## src/rtl/fetch_exec_ctrl_pkg.sv

```systemverilog
// Shared definitions for the accumulator fetch/execute controller:
// bus widths, opcode and state encodings, and the program-counter step.
package fetch_exec_ctrl_pkg;

    localparam int DATA_W = 8;
    localparam int ADDR_W = 5;
    localparam int OPC_W  = 3;

    typedef enum logic [OPC_W-1:0] {
        OP_LOAD  = 3'b000,
        OP_STORE = 3'b001,
        OP_ADD   = 3'b010,
        OP_SUB   = 3'b011,
        OP_JMP   = 3'b100,
        OP_JZ    = 3'b101,
        OP_JC    = 3'b110,
        OP_HALT  = 3'b111
    } opcode_e;

    typedef enum logic [2:0] {
        ST_IDLE    = 3'd0,
        ST_FETCH   = 3'd1,
        ST_DECODE  = 3'd2,
        ST_OPERAND = 3'd3,
        ST_EXEC    = 3'd4,
        ST_HALT    = 3'd5
    } state_e;

    // The PC is exactly ADDR_W bits wide, so the increment wraps 31 -> 0 on its own.
    function automatic logic [ADDR_W-1:0] pc_incr(input logic [ADDR_W-1:0] pc);
        return pc + 5'd1;
    endfunction

endpackage

```

## src/rtl/fetch_exec_ctrl_if.sv

```systemverilog
// Single-port synchronous RAM bus between the controller (master) and the memory (slave).
interface fetch_exec_ctrl_if;
    import fetch_exec_ctrl_pkg::*;

    logic [DATA_W-1:0] ramOut;
    logic [ADDR_W-1:0] ramAddress;
    logic              ramWriteEn;
    logic [DATA_W-1:0] ramDataIn;

    modport master (
        input  ramOut,
        output ramAddress,
        output ramWriteEn,
        output ramDataIn
    );

    modport slave (
        output ramOut,
        input  ramAddress,
        input  ramWriteEn,
        input  ramDataIn
    );

endinterface

```

## src/rtl/fetch_exec_ctrl_acc_alu.sv

```systemverilog
// Combinational accumulator datapath: LOAD/ADD/SUB result with carry (borrow on SUB)
// and a zero flag for the new accumulator value.
module acc_alu
    import fetch_exec_ctrl_pkg::*;
(
    input  logic [DATA_W-1:0] acc,
    input  logic [DATA_W-1:0] operand,
    input  opcode_e           opcode,
    output logic [DATA_W-1:0] result,
    output logic              carry,
    output logic              zero
);

    logic [DATA_W:0] sum_s;
    logic [DATA_W:0] diff_s;

    assign sum_s  = {1'b0, acc} + {1'b0, operand};
    assign diff_s = {1'b0, acc} - {1'b0, operand};

    // Select the arithmetic result; bit 8 of the 9-bit difference is the borrow.
    always_comb begin
        result = acc;
        carry  = 1'b0;
        case (opcode)
            OP_LOAD: begin
                result = operand;
                carry  = 1'b0;
            end
            OP_ADD: begin
                result = sum_s[DATA_W-1:0];
                carry  = sum_s[DATA_W];
            end
            OP_SUB: begin
                result = diff_s[DATA_W-1:0];
                carry  = diff_s[DATA_W];
            end
            default: begin
                result = acc;
                carry  = 1'b0;
            end
        endcase
    end

    assign zero = (result == 8'h00);

endmodule

```

## src/rtl/fetch_exec_ctrl.sv

```systemverilog
// Multi-cycle accumulator machine: FETCH/DECODE/OPERAND/EXEC sequencing over a
// synchronous RAM, with RAM address and write strobe held in registers.
module fetch_exec_ctrl
    import fetch_exec_ctrl_pkg::*;
#(
    parameter logic [ADDR_W-1:0] RESET_PC = 5'd0
) (
    input  logic                clock,
    input  logic                reset,
    input  logic                run,
    fetch_exec_ctrl_if.master   bus,
    output logic [DATA_W-1:0]   acc,
    output logic                carry,
    output logic                zero,
    output logic                halted
);

    state_e            state_r;
    logic [ADDR_W-1:0] pc_r;
    logic [DATA_W-1:0] ir_r;
    logic [DATA_W-1:0] acc_r;
    logic              carry_r;
    logic              zero_r;
    logic              halted_r;
    logic [ADDR_W-1:0] ram_address_r;
    logic              ram_write_en_r;

    opcode_e           opcode_s;
    opcode_e           decode_opcode_s;
    logic [ADDR_W-1:0] operand_addr_s;
    logic [ADDR_W-1:0] branch_pc_s;
    state_e            resume_state_s;
    logic [DATA_W-1:0] alu_result_s;
    logic              alu_carry_s;
    logic              alu_zero_s;

    assign opcode_s        = opcode_e'(ir_r[7:5]);
    assign operand_addr_s  = ir_r[4:0];
    assign decode_opcode_s = opcode_e'(bus.ramOut[7:5]);

    acc_alu u_acc_alu (
        .acc     (acc_r),
        .operand (bus.ramOut),
        .opcode  (opcode_s),
        .result  (alu_result_s),
        .carry   (alu_carry_s),
        .zero    (alu_zero_s)
    );

    // PC after the OPERAND cycle: taken branches load the operand address,
    // everything else keeps the already-incremented PC.
    always_comb begin
        branch_pc_s = pc_r;
        case (opcode_s)
            OP_JMP: begin
                branch_pc_s = operand_addr_s;
            end
            OP_JZ: begin
                if (zero_r) begin
                    branch_pc_s = operand_addr_s;
                end else begin
                    branch_pc_s = pc_r;
                end
            end
            OP_JC: begin
                if (carry_r) begin
                    branch_pc_s = operand_addr_s;
                end else begin
                    branch_pc_s = pc_r;
                end
            end
            default: begin
                branch_pc_s = pc_r;
            end
        endcase
    end

    // Where a finished instruction goes: next fetch while run is high, otherwise idle.
    always_comb begin
        resume_state_s = ST_IDLE;
        if (run) begin
            resume_state_s = ST_FETCH;
        end else begin
            resume_state_s = ST_IDLE;
        end
    end

    // Controller FSM. The RAM address and write strobe are registered, so each
    // transition also loads the values the next state presents on the bus.
    always_ff @(posedge clock or posedge reset) begin
        if (reset) begin
            state_r        <= ST_IDLE;
            pc_r           <= RESET_PC;
            ir_r           <= 8'h00;
            acc_r          <= 8'h00;
            carry_r        <= 1'b0;
            zero_r         <= 1'b0;
            halted_r       <= 1'b0;
            ram_address_r  <= RESET_PC;
            ram_write_en_r <= 1'b0;
        end else begin
            case (state_r)
                ST_IDLE: begin
                    ram_address_r  <= pc_r;
                    ram_write_en_r <= 1'b0;
                    if (run) begin
                        state_r <= ST_FETCH;
                    end else begin
                        state_r <= ST_IDLE;
                    end
                end
                ST_FETCH: begin
                    state_r        <= ST_DECODE;
                    ram_address_r  <= pc_r;
                    ram_write_en_r <= 1'b0;
                end
                ST_DECODE: begin
                    ir_r           <= bus.ramOut;
                    pc_r           <= pc_incr(pc_r);
                    state_r        <= ST_OPERAND;
                    // OPERAND drives the operand address; a STORE writes in that cycle only.
                    ram_address_r  <= bus.ramOut[4:0];
                    ram_write_en_r <= (decode_opcode_s == OP_STORE);
                end
                ST_OPERAND: begin
                    ram_write_en_r <= 1'b0;
                    case (opcode_s)
                        OP_STORE, OP_JMP, OP_JZ, OP_JC: begin
                            pc_r          <= branch_pc_s;
                            ram_address_r <= branch_pc_s;
                            state_r       <= resume_state_s;
                        end
                        OP_HALT: begin
                            halted_r      <= 1'b1;
                            ram_address_r <= pc_r;
                            state_r       <= ST_HALT;
                        end
                        default: begin
                            ram_address_r <= pc_r;
                            state_r       <= ST_EXEC;
                        end
                    endcase
                end
                ST_EXEC: begin
                    acc_r          <= alu_result_s;
                    zero_r         <= alu_zero_s;
                    ram_address_r  <= pc_r;
                    ram_write_en_r <= 1'b0;
                    state_r        <= resume_state_s;
                    if (opcode_s != OP_LOAD) begin
                        carry_r <= alu_carry_s;
                    end else begin
                        carry_r <= carry_r;
                    end
                end
                ST_HALT: begin
                    halted_r       <= 1'b1;
                    ram_address_r  <= pc_r;
                    ram_write_en_r <= 1'b0;
                    state_r        <= ST_HALT;
                end
                default: begin
                    ram_address_r  <= pc_r;
                    ram_write_en_r <= 1'b0;
                    state_r        <= ST_IDLE;
                end
            endcase
        end
    end

    assign bus.ramAddress = ram_address_r;
    assign bus.ramWriteEn = ram_write_en_r;
    assign bus.ramDataIn  = acc_r;
    assign acc            = acc_r;
    assign carry          = carry_r;
    assign zero           = zero_r;
    assign halted         = halted_r;

endmodule

```

## src/flat_wrapper.sv

```systemverilog
// flat-port wrapper written by rule: the top's interface ports become plain ports
module fetch_exec_ctrl_flat import fetch_exec_ctrl_pkg::*;
#(
    parameter logic [ADDR_W-1:0] RESET_PC = 5'd0
)
  (clock, reset, run, acc, carry, zero, halted, bus_ramOut, bus_ramAddress, bus_ramWriteEn, bus_ramDataIn);
  fetch_exec_ctrl_if bus_i ();
  input  logic clock;
  input  logic reset;
  input  logic run;
  output logic [DATA_W-1:0] acc;
  output logic carry;
  output logic zero;
  output logic halted;
  input wire logic [$bits(bus_i.ramOut)-1:0] bus_ramOut;
  output wire logic [$bits(bus_i.ramAddress)-1:0] bus_ramAddress;
  output wire logic [$bits(bus_i.ramWriteEn)-1:0] bus_ramWriteEn;
  output wire logic [$bits(bus_i.ramDataIn)-1:0] bus_ramDataIn;
  assign bus_i.ramOut = bus_ramOut;
  assign bus_ramAddress = bus_i.ramAddress;
  assign bus_ramWriteEn = bus_i.ramWriteEn;
  assign bus_ramDataIn = bus_i.ramDataIn;
  fetch_exec_ctrl #(.RESET_PC(RESET_PC)) u_core (.clock(clock), .reset(reset), .run(run), .bus(bus_i), .acc(acc), .carry(carry), .zero(zero), .halted(halted));
endmodule
```

## config.mk

```make
export PLATFORM = asap7
export DESIGN_NAME = fetch_exec_ctrl_flat
export DESIGN_NICKNAME = d
export VERILOG_FILES = /design/src/rtl/fetch_exec_ctrl_pkg.sv /design/src/rtl/fetch_exec_ctrl_if.sv /design/src/rtl/fetch_exec_ctrl_acc_alu.sv /design/src/rtl/fetch_exec_ctrl.sv /design/src/flat_wrapper.sv
export SDC_FILE = /design/constraint.sdc
export NUM_CORES = 1
export LEC_CHECK = 0
export BUFFER_PORTS_ARGS = -buffer_cell BUFx3_ASAP7_75t_R
export CAP_MARGIN = 40
export CELL_PAD_IN_SITES_DETAIL_PLACEMENT = 0
export CELL_PAD_IN_SITES_GLOBAL_PLACEMENT = 1
export CORE_ASPECT_RATIO = 1.75
export CORE_MARGIN = 1
export CORE_UTILIZATION = 51
export CORNER = TC
export DETAILED_ROUTE_END_ITERATION = 10
export PLACE_DENSITY = 0.92
export SLEW_MARGIN = 15
export SYNTH_ARGS = -nofsm -noshare
export SYNTH_HDL_FRONTEND = slang
export SYNTH_HIERARCHICAL = 1
export SYNTH_MINIMUM_KEEP_SIZE = 0
export SYNTH_SLANG_ARGS = --single-unit
```

## constraint.sdc

```tcl
# times in ps, capacitances in fF
create_clock -name clock -period 830 [get_ports clock]
set_clock_uncertainty 5 [all_clocks]
set_input_delay 83 -clock clock [delete_from_list [all_inputs] [get_ports clock]]
set_output_delay 83 -clock clock [all_outputs]
set_load 5 [all_outputs]
```

* Yosys cells after proc, flatten, opt, wreduce, memory -nomap -nowiden
Index checks and enable logic that the tools add are counted.
W data, S select, Z words.
** Word-level totals
- Register bits after elaboration :: 33
** Cells by class
- Add/sub/neg operators :: 3
- Equality and inequality tests :: 14
- Mux-type cells :: 14
- Reductions and logical operators :: 10
** Operator list (number)
- $pmux W8 S3 :: 1
- $pmux W5 S2 :: 2
- $eq A3 B3 Y1 const B :: 6
- $mux W5 :: 3
- $pmux W3 S5 :: 1
- $pmux W5 S3 :: 1
- $eq A3 B2 Y1 const B :: 4
- $add A8 B8 Y9 :: 1
- $eq A3 B1 Y1 const B :: 3
- $sub A8 B8 Y9 :: 1
- $logic_not A8 Y1 :: 1
- $logic_not A3 Y1 :: 2
- $pmux W3 S2 :: 1
- $add A5 B1 Y5 const B :: 1
- $pmux W1 S2 :: 2
- $reduce_and A2 Y1 :: 2
- $reduce_bool A2 Y1 :: 2
- $reduce_or A4 Y1 :: 1
- $mux W1 :: 3
- $reduce_bool A3 Y1 :: 1
- $ne A2 B2 Y1 const B :: 1
- $reduce_or A2 Y1 :: 1

* Longest topological paths before layout
Gate-level depths: netlist of the first run.
- Depth in word-level cells :: 4
- Gate-level depth with buffers :: 16

* Cells and area by module
Netlist of the first run, hierarchy kept.
** By module, submodules not included
- fetch_exec_ctrl :: instances 1, cells an instance 218, area each 29.189 um^2, sequential area each 12.510 um^2
- acc_alu :: instances 1, cells an instance 124, area each 14.318 um^2, sequential area each 0.000 um^2

* Worst setup path before layout of the first run
OpenSTA, ideal clock, no wires.
- Path type :: reg-to-reg
- Start point :: register u_core.acc_r[2], in the netlist u_core/acc[2]
- End point :: register u_core.zero_r, in the netlist u_core/zero
- Setup time :: 18.8 ps
- Arrival :: 496.4 ps
- Slack :: 309.8 ps
- Cell stages (with the launch flop) :: 17
- Path buffers :: 1
- Period minus slack after synthesis :: 520.2 ps
- Cell sequence :: DFFASRHQNx1 -> INVx1 -> BUFx4f -> AO22x1 -> OA22x2 -> MAJx2 -> MAJx2 -> MAJx2 -> MAJx2 -> INVx1 -> FAx1 -> AND2x2 -> AO21x1 -> AO32x1 -> AOI21x1 -> AND5x2 -> OA21x2
** On the way
- Word-level cells in the longest chain between the ends :: 3
** RTL lines
- start, declared :: RTL line fetch_exec_ctrl.sv:21 : logic [DATA_W-1:0] acc_r;
- start signal, assigned :: RTL line fetch_exec_ctrl.sv:145 : acc_r <= alu_result_s;
- $sub A8 B8 Y9 or $add A8 B8 Y9 (tied branches) :: RTL line fetch_exec_ctrl_acc_alu.sv:18, fetch_exec_ctrl_acc_alu.sv:17
- $pmux W8 S3 (*) :: RTL line fetch_exec_ctrl_acc_alu.sv:24 : case (opcode)
- $logic_not A8 Y1 (*) :: RTL line fetch_exec_ctrl_acc_alu.sv:44 : assign zero = (result == 8'h00);
- net u_core.alu_zero_s :: RTL line fetch_exec_ctrl.sv:35 : logic alu_zero_s;
- end signal, assigned :: RTL line fetch_exec_ctrl.sv:146 : zero_r <= alu_zero_s;
- end, declared :: RTL line fetch_exec_ctrl.sv:23 : logic zero_r;
Mark *: on every way through the listed nets, which the timed path passes. The rest lies on a longest branch.
A chain may end at the register's enable or synchronous reset.

* Worst setup path in the final report of the first run
Ends and elaborated chain as after synthesis.

==> results of run 1 <==
-- per-stage QoR --
step	hold slack (ps)	cells
floorplan	48.9	374
global placement	51.1	471
detailed placement	51.4	471
CTS	48.7	478
global route	48.3	478
finish	50.4	478
-- cell usage after synthesis, types with 2 or more instances --
cell type | instances | area [um2]
AND2x2_ASAP7_75t_R | 21 | 1.84
AND3x1_ASAP7_75t_R | 10 | 0.875
AND4x1_ASAP7_75t_R | 2 | 0.204
AO211x2_ASAP7_75t_R | 2 | 0.467
AO21x1_ASAP7_75t_R | 24 | 2.10
AO221x1_ASAP7_75t_R | 5 | 0.729
AO222x2_ASAP7_75t_R | 2 | 0.350
AO22x1_ASAP7_75t_R | 4 | 0.525
AO31x2_ASAP7_75t_R | 3 | 0.700
AO32x1_ASAP7_75t_R | 8 | 0.933
AOI211x1_ASAP7_75t_R | 3 | 0.525
AOI21x1_ASAP7_75t_R | 6 | 0.700
AOI22x1_ASAP7_75t_R | 3 | 0.437
BUFx2_ASAP7_75t_R | 13 | 0.948
BUFx3_ASAP7_75t_R | 6 | 0.525
BUFx4f_ASAP7_75t_R | 2 | 0.233
BUFx6f_ASAP7_75t_R | 6 | 0.875
DFFASRHQNx1_ASAP7_75t_R | 33 | 12.5
FAx1_ASAP7_75t_R | 3 | 0.612
INVx1_ASAP7_75t_R | 47 | 2.06
INVx2_ASAP7_75t_R | 4 | 0.233
INVx4_ASAP7_75t_R | 2 | 0.175
MAJx2_ASAP7_75t_R | 11 | 1.44
NAND2x1_ASAP7_75t_R | 27 | 2.36
NOR2x1_ASAP7_75t_R | 6 | 0.525
OA211x2_ASAP7_75t_R | 7 | 0.816
OA21x2_ASAP7_75t_R | 29 | 2.96
OAI21x1_ASAP7_75t_R | 4 | 0.467
OAI22x1_ASAP7_75t_R | 2 | 0.292
OR2x2_ASAP7_75t_R | 7 | 0.612
OR3x1_ASAP7_75t_R | 10 | 0.875
OR4x1_ASAP7_75t_R | 3 | 0.306
XNOR2x1_ASAP7_75t_R | 3 | 0.525
XNOR2x2_ASAP7_75t_R | 11 | 1.76
XOR2x2_ASAP7_75t_R | 3 | 0.481
-- report_power, final --
| part | total [mW] | internal, mW | switching (mW) |
|---|---|---|---|
| Clock | 0.0317 | 0.0161 | 0.0156 |
| Sequential | 0.117 | 0.0828 | 0.0337 |
| Combinational | 0.355 | 0.170 | 0.185 |
| Total | 0.503 | 0.269 | 0.234 |
-- layout by cell type (no fill, tap or decap), types with 8 or more instances in the layout --
cell                      n
NAND2x1_ASAP7_75t_R      27
DFFASRHQNx1_ASAP7_75t_R  33
BUFx3_ASAP7_75t_R        36
AO32x1_ASAP7_75t_R        8
OA21x2_ASAP7_75t_R       29
AO21x1_ASAP7_75t_R       24
TIEHIx1_ASAP7_75t_R      33
OR3x1_ASAP7_75t_R        10
INVx1_ASAP7_75t_R        47
AND2x2_ASAP7_75t_R       21
XNOR2x2_ASAP7_75t_R      11
AND3x1_ASAP7_75t_R       10
MAJx2_ASAP7_75t_R        11
-- state kept, by name, indices dropped and copies added, names as in the netlist --
register	count
u_core/zero	1
u_core/carry	1
u_core/ir_r	8
u_core/bus.ramAddress	5
u_core/bus.ramWriteEn	1
u_core/pc_r	5
u_core/state_r	3
u_core/acc	8
u_core/halted	1
-- kinds of logic after synthesis --
logic type	share of synthesized area
and+or+nand+nor	0.184
AOI/OAI and AO/OA	0.299
DFF	0.288
other	0.00101
buffers and inverters	0.118
xor gates and xnor gates	0.0637
adders and majority gates	0.0473
-- critical path, stage by stage (launching register included) --
cell                     delay (ps)
DFFASRHQNx1_ASAP7_75t_R          63
INVx1_ASAP7_75t_R                37
AO22x1_ASAP7_75t_R               39
OA22x2_ASAP7_75t_R               31
MAJx2_ASAP7_75t_R                30
MAJx2_ASAP7_75t_R                33
MAJx2_ASAP7_75t_R                30
MAJx2_ASAP7_75t_R                27
INVx1_ASAP7_75t_R                13
FAx1_ASAP7_75t_R                 42
AND2x2_ASAP7_75t_R               26
AO21x1_ASAP7_75t_R               22
AO32x1_ASAP7_75t_R               34
AOI21x1_ASAP7_75t_R              18
AND5x2_ASAP7_75t_R               39
OA21x2_ASAP7_75t_R               22
-- layout make-up --
class,count,area (um2)
multi-input combinational,227,25.8
tap,88,2.57
fill,470,33.3
tie,33,1.44
timing repair buffer,36,3.15
clock buffer,7,0.758
sequential,33,12.5
inverter,54,2.54
-- worst paths after layout --
check                      depth (start not counted)  slack [ps]               endpoint     startpoint
hold reg to reg                                    1          51          u_core/halted  u_core/halted
hold / removal                                     3          50  u_core/bus.ramWriteEn  bus_ramOut[7]
max in group asynchronous                          3         735          u_core/acc[4]          reset
setup / recovery                                  15         302            u_core/zero  u_core/acc[2]
min in group asynchronous                          3          55      u_core/state_r[1]          reset
setup reg to reg                                  15         302            u_core/zero  u_core/acc[2]
-- metal layers --
layer | vias up | share of wire | track usage
M1 | 1217 | - | -
M2 | 1790 | 0.31 | 0.157
M3 | 167 | 0.60 | 0.223
M4 | 34 | 0.055 | 0.0112
M5 | 0 | 0.036 | 0.0322
M6 | 0 | 0 | 0
M7 | - | 0 | 0
==> Flow_metrics.wiki, run 1 <==
{| class="wikitable"
! Metric !! Value
|-
| Post-CTS Setup Bufs || 0
|-
| Maximum number of pins on one net before global-route repair || 34
|-
| CTS Hold Bufs || 0
|-
| Setup repair after global routing missed its margin || false
|-
| I/O pin count || 36
|-
| Worst-margin pin slew || 186 ps
|-
| Type of origin of the critical path || register
|-
| M2 wire length || 272 um
|-
| Worst setup slack before clock tree synthesis || 294 ps
|-
| CTS tree || built
|-
| Total Neg Setup Slack || 0 ps
|-
| Kind of path behind the tightest hold check || input pin to register
|-
| CTS HTree Levels || 2
|-
| M4 routed wirelength || 49 um
|-
| Starting density of the core || 0.530
|-
| Routed length on M3 || 532 um
|-
| Setup ws final || 302 ps
|-
| N_diodes || 0
|-
| Max frequency || 1.89 GHz
|-
| Floorplan die area || 128 um2
|-
| Number of buffers created by CTS || 5
|-
| PwrDens || 10300 nW/um2
|-
| Synth warnings || 34
|-
| Die boundary height || 14.2 um
|-
| Routed WL || 886 um
|-
| Root Buffer Master || BUFx4_ASAP7_75t_R
|-
| First-pass GRT wire length || 1.42 mm
|-
| Final Cycle Share || 0.636
|-
| Post-CTS resize count || 0
|-
| Total count of max-transition violations in the final report || 0
|-
| Number of unique standard cell types used by synthesis || 45
|-
| Number of cells produced by synthesis || 342
|-
| Count of max-cap constraint violations || 0
|-
| Global routing usage summed across all routing layers || 0.0890
|-
| Arrival time reported for the critical path endpoint || 560 ps
|-
| Vias in the first global route || 2979
|-
| Final Critical Period || 528 ps
|-
| Result of the run || complete, no violations
|-
| Post-DRT Antenna Nets || 0
|-
| Most used DFF post-synth || DFFASRHQNx1_ASAP7_75t_R
|-
| Detail-routed via count per cell || 6.71
|-
| Largest vdd supply drop || 0.00216 V
|-
| Area of the mapped netlist || 43.5 um2
|-
| Share of the yosys chip area belonging to registers || 0.288
|-
| Largest fanout of any net on the critical path || 11
|-
| Gr ovfl total || 0
|-
| Slew headroom || 0.420
|-
| Fraction of registers with async set/reset || 1.00
|-
| Final cell utilization of the core || 0.594
|-
| DR pass1 iterations || 4
|-
| Leakage power total || 32.1 nW
|-
| Data required time at the worst endpoint || 862 ps
|-
| Clock edge transition at the registers on the reported setup and hold paths || 20 ps
|-
| Input/output buffers || 35
|-
| Post-placement cell area || 48.0 um2
|-
| Die boundary width || 8.98 um
|-
| Avg Synthesized Cell Area || 0.127 um2
|-
| Area growth from synthesis to final layout || 12.2%
|-
| Critical Setup Path Class || register to register
|-
| Final layout net count || 404
|-
| Overall power after layout || 503 uW
|-
| Final setup violation count || 0
|-
| Total DRC errors in the routed layout || 0
|-
| Sinks on the clock net || 33
|-
| Row Count || 44
|-
| Worst skew pair latency || 54 ps
|-
| Critical path endpoint category || register
|-
| Drt first-iter violations || 68
|-
| Average wire per standard cell || 1.85 um
|-
| Final HPWL DP || 693 um
|-
| Finished layout cell area || 48.8 um2
|-
| Total number of vias || 3208
|-
| Placeable core region || 82.1 um2
|-
| Proportion of layout cells with a drive suffix above 1 || 0.392
|-
| RePlAce Congestion || 0.545
|-
| Final-report hold violation count || 0
|-
| Clock Tree Buf Depth || 2
|-
| Register bit count reported by yosys || 33
|}
(Power assumes the default switching activity.)
==> inputs of run 2 (changes only) <==
Settings changed: ABC_AREA set to 1, CORE_UTILIZATION 51 to 48, PLACE_DENSITY 0.92 to 0.87.
Clock period 830 ps to 545 ps, I/O delays scaled along.
==> Flow_metrics.wiki, run 2 <==
{| class="wikitable"
! Metric !! Value
|-
| Share of the yosys chip area belonging to registers || 0.250
|-
| Number of cells produced by synthesis || 422
|-
| Critical Setup Path Class || register to register
|-
| M2 wire length || 315 um
|-
| Kind of path behind the tightest hold check || input pin to register
|-
| Synthesized-area fraction occupied by xor and xnor cells || 0.0324
|-
| Clock edge transition at the registers on the reported setup and hold paths || 22 ps
|-
| Post-placement cell area || 55.3 um2
|-
| Most common library cells after synthesis || 69 x INVx1_ASAP7_75t_R, 54 x NOR2x1_ASAP7_75t_R, 49 x NAND2x1_ASAP7_75t_R, 35 x AOI21x1_ASAP7_75t_R
|-
| Drt first-iter violations || 45
|-
| Placeable core region || 101 um2
|-
| Routed length on M3 || 695 um
|-
| DR pass1 iterations || 2
|-
| Starting density of the core || 0.493
|-
| PwrDens || 12900 nW/um2
|-
| Maximum number of pins on one net before global-route repair || 34
|-
| Vias in the first global route || 3602
|-
| Final Critical Period || 415 ps
|-
| Net switching power || 407 uW
|-
| Number of buffers created by CTS || 5
|-
| First-pass GRT wire length || 1.74 mm
|-
| FILL cells || 631
|-
| Post-DRT Antenna Nets || 0
|-
| Area fraction in compound gates after synthesis || 0.268
|-
| Die boundary height || 15.5 um
|-
| Register bit count reported by yosys || 33
|-
| Arrival time reported for the critical path endpoint || 448 ps
|-
| Final-report hold violation count || 0
|-
| Critical path endpoint category || register
|-
| Commonest cells after routing, fill and taps aside || 69 x INVx1_ASAP7_75t_R, 54 x NOR2x1_ASAP7_75t_R, 49 x NAND2x1_ASAP7_75t_R
|-
| Leading area contributor after synthesis || DFFASRHQNx1_ASAP7_75t_R
|-
| Root Buffer Master || BUFx4_ASAP7_75t_R
|-
| Share of synthesized cell area in and, or, nand and nor gates || 0.315
|-
| Die boundary width || 9.72 um
|-
| Slew headroom || 0.556
|-
| Final layout net count || 491
|-
| Result of the run || complete, no violations
|-
| CTS Hold Bufs || 0
|-
| Total Neg Setup Slack || 0 ps
|-
| Final Cycle Share || 0.762
|-
| Adder and majority cell fraction of the synthesized area || 0.0122
|-
| Detail-routed via count per cell || 6.23
|-
| Most frequent cell after synthesis || INVx1_ASAP7_75t_R
|-
| Area growth from synthesis to final layout || 12.0%
|-
| CTS tree || built
|-
| Area of the mapped netlist || 50.0 um2
|-
| Area of all sequential standard cells || 12.5 um2
|-
| Biggest area contributors in the synthesized netlist || DFFASRHQNx1_ASAP7_75t_R 25%, NOR2x1_ASAP7_75t_R 9.4%, NAND2x1_ASAP7_75t_R 8.6%, AOI21x1_ASAP7_75t_R 8.2%, OAI21x1_ASAP7_75t_R 7.7%
|-
| Floorplan die area || 151 um2
|-
| I/O pin count || 36
|-
| Logic pwr share || 0.723
|-
| Global routing usage summed across all routing layers || 0.0912
|-
| Worst skew pair latency || 55 ps
|-
| Main combinational cell family by area after synthesis || simple AND/OR/NAND/NOR gates
|-
| Switching power share of the total || 0.564
|-
| Fraction of registers with async set/reset || 1.00
|-
| Gr ovfl total || 0
|-
| Proportion of layout cells with a drive suffix above 1 || 0.209
|-
| Row Count || 49
|-
| CTS HTree Levels || 2
|-
| Routed WL || 1.08 mm
|-
| Total count of max-transition violations in the final report || 0
|-
| Most common cell after layout, fill and taps aside || INVx1_ASAP7_75t_R
|-
| Cell internal power dissipation || 314 uW
|-
| Worst-margin pin slew || 142 ps
|-
| Data required time at the worst endpoint || 578 ps
|-
| Largest fanout of any net on the critical path || 8
|-
| Average wire per standard cell || 1.88 um
|-
| Input/output buffers || 35
|-
| RePlAce Congestion || 0.557
|-
| Total DRC errors in the routed layout || 0
|-
| Largest vdd supply drop || 0.00222 V
|-
| Count of max-cap constraint violations || 0
|-
| N_diodes || 0
|-
| Total number of vias || 3587
|-
| Leakage power total || 38.9 nW
|-
| Clock Tree Buf Depth || 2
|-
| Final setup violation count || 0
|-
| Sinks on the clock net || 33
|-
| Post-CTS Setup Bufs || 0
|-
| Number of unique standard cell types used by synthesis || 40
|-
| Final HPWL DP || 892 um
|-
| Most used DFF post-synth || DFFASRHQNx1_ASAP7_75t_R
|-
| Finished layout cell area || 56.0 um2
|-
| Area of the multi-input gates || 31.4 um2
|-
| Avg Synthesized Cell Area || 0.119 um2
|-
| Max frequency || 2.41 GHz
|-
| Relative contribution of the clock network to total power || 0.065
|-
| Area share of the largest cell type after synthesis || 0.250
|-
| Setup repair after global routing missed its margin || false
|-
| Sequential share of power || 0.212
|-
| Final cell utilization of the core || 0.552
|-
| M4 routed wirelength || 35 um
|-
| Synth warnings || 34
|-
| Post-CTS resize count || 0
|-
| Type of origin of the critical path || register
|}
run 2: layer usage:
layer  up-vias  GRT usage  part of all wire
M3         130      0.246              0.64
M6           0          0                 0
M2        2025      0.144              0.29
M1        1400          -                 -
M5           0     0.0285             0.033
M7           -          0                 0
M4          32     0.0106             0.032
run 2: area by class of cell:
class,count,area share
well taps,98,0.0510
flip-flops and latches,33,0.223
multi-input cells,288,0.561
inverters,80,0.0698
tie cells,33,0.0258
clock buffers,8,0.0130
repair buffers,36,0.0562
run 2: critical path, cell delays in order (launching register included):
cell and delay (ps):
DFFASRHQNx1_ASAP7_75t_R 64, INVx1_ASAP7_75t_R 43, NAND2x2_ASAP7_75t_R 38, INVx1_ASAP7_75t_R 21, NOR2x2_ASAP7_75t_R 23, NAND2x1_ASAP7_75t_R 14
OAI21x1_ASAP7_75t_R 22, AOI221x1_ASAP7_75t_R 25, FAx1_ASAP7_75t_R 46, AO21x1_ASAP7_75t_R 29, AOI21x1_ASAP7_75t_R 18, NAND3x1_ASAP7_75t_R 16
NOR2x2_ASAP7_75t_R 12, AO21x1_ASAP7_75t_R 18
run 2: cells by family after synthesis:
| logic type | Yosys count |
|---|---|
| AOI/OAI and AO/OA | 122 |
| xor gates and xnor gates | 10 |
| adders and majority gates | 3 |
| buffers and inverters | 100 |
| DFF | 33 |
| other | 1 |
| and+or+nand+nor | 153 |
run 2: power by group through the flow:
stage | logic (mW) | registers [mW] | clock network (mW)
after floorplan | 0.488 | 0.130 | 0
after global placement | 0.516 | 0.154 | 0
after detailed placement | 0.520 | 0.155 | 0
after CTS | 0.521 | 0.153 | 0.0474
after global routing | 0.544 | 0.155 | 0.0492
final | 0.521 | 0.153 | 0.0470
run 2: worst paths after layout:
path                       cells past startpoint           from           endpoint  slack [ps]
hold reg to reg                                2  u_core/halted      u_core/halted          68
min in group asynchronous                      3          reset  u_core/state_r[1]          27
setup / recovery                              13  u_core/acc[3]        u_core/zero         130
hold / removal                                 3            run  u_core/state_r[0]           9
setup reg to reg                              13  u_core/acc[3]        u_core/zero         130
max in group asynchronous                      3          reset      u_core/acc[3]         478
run 2: metrics by stage:
step	setup WS [ps]	power [mW]	instances	hold slack (ps)
after floorplan	135	0.619	454	52.8
after global placement	139	0.669	568	67.8
after detailed placement	136	0.675	568	67.9
after CTS	130	0.721	576	8.79
after global routing	106	0.749	576	8.90
final	130	0.721	576	8.94
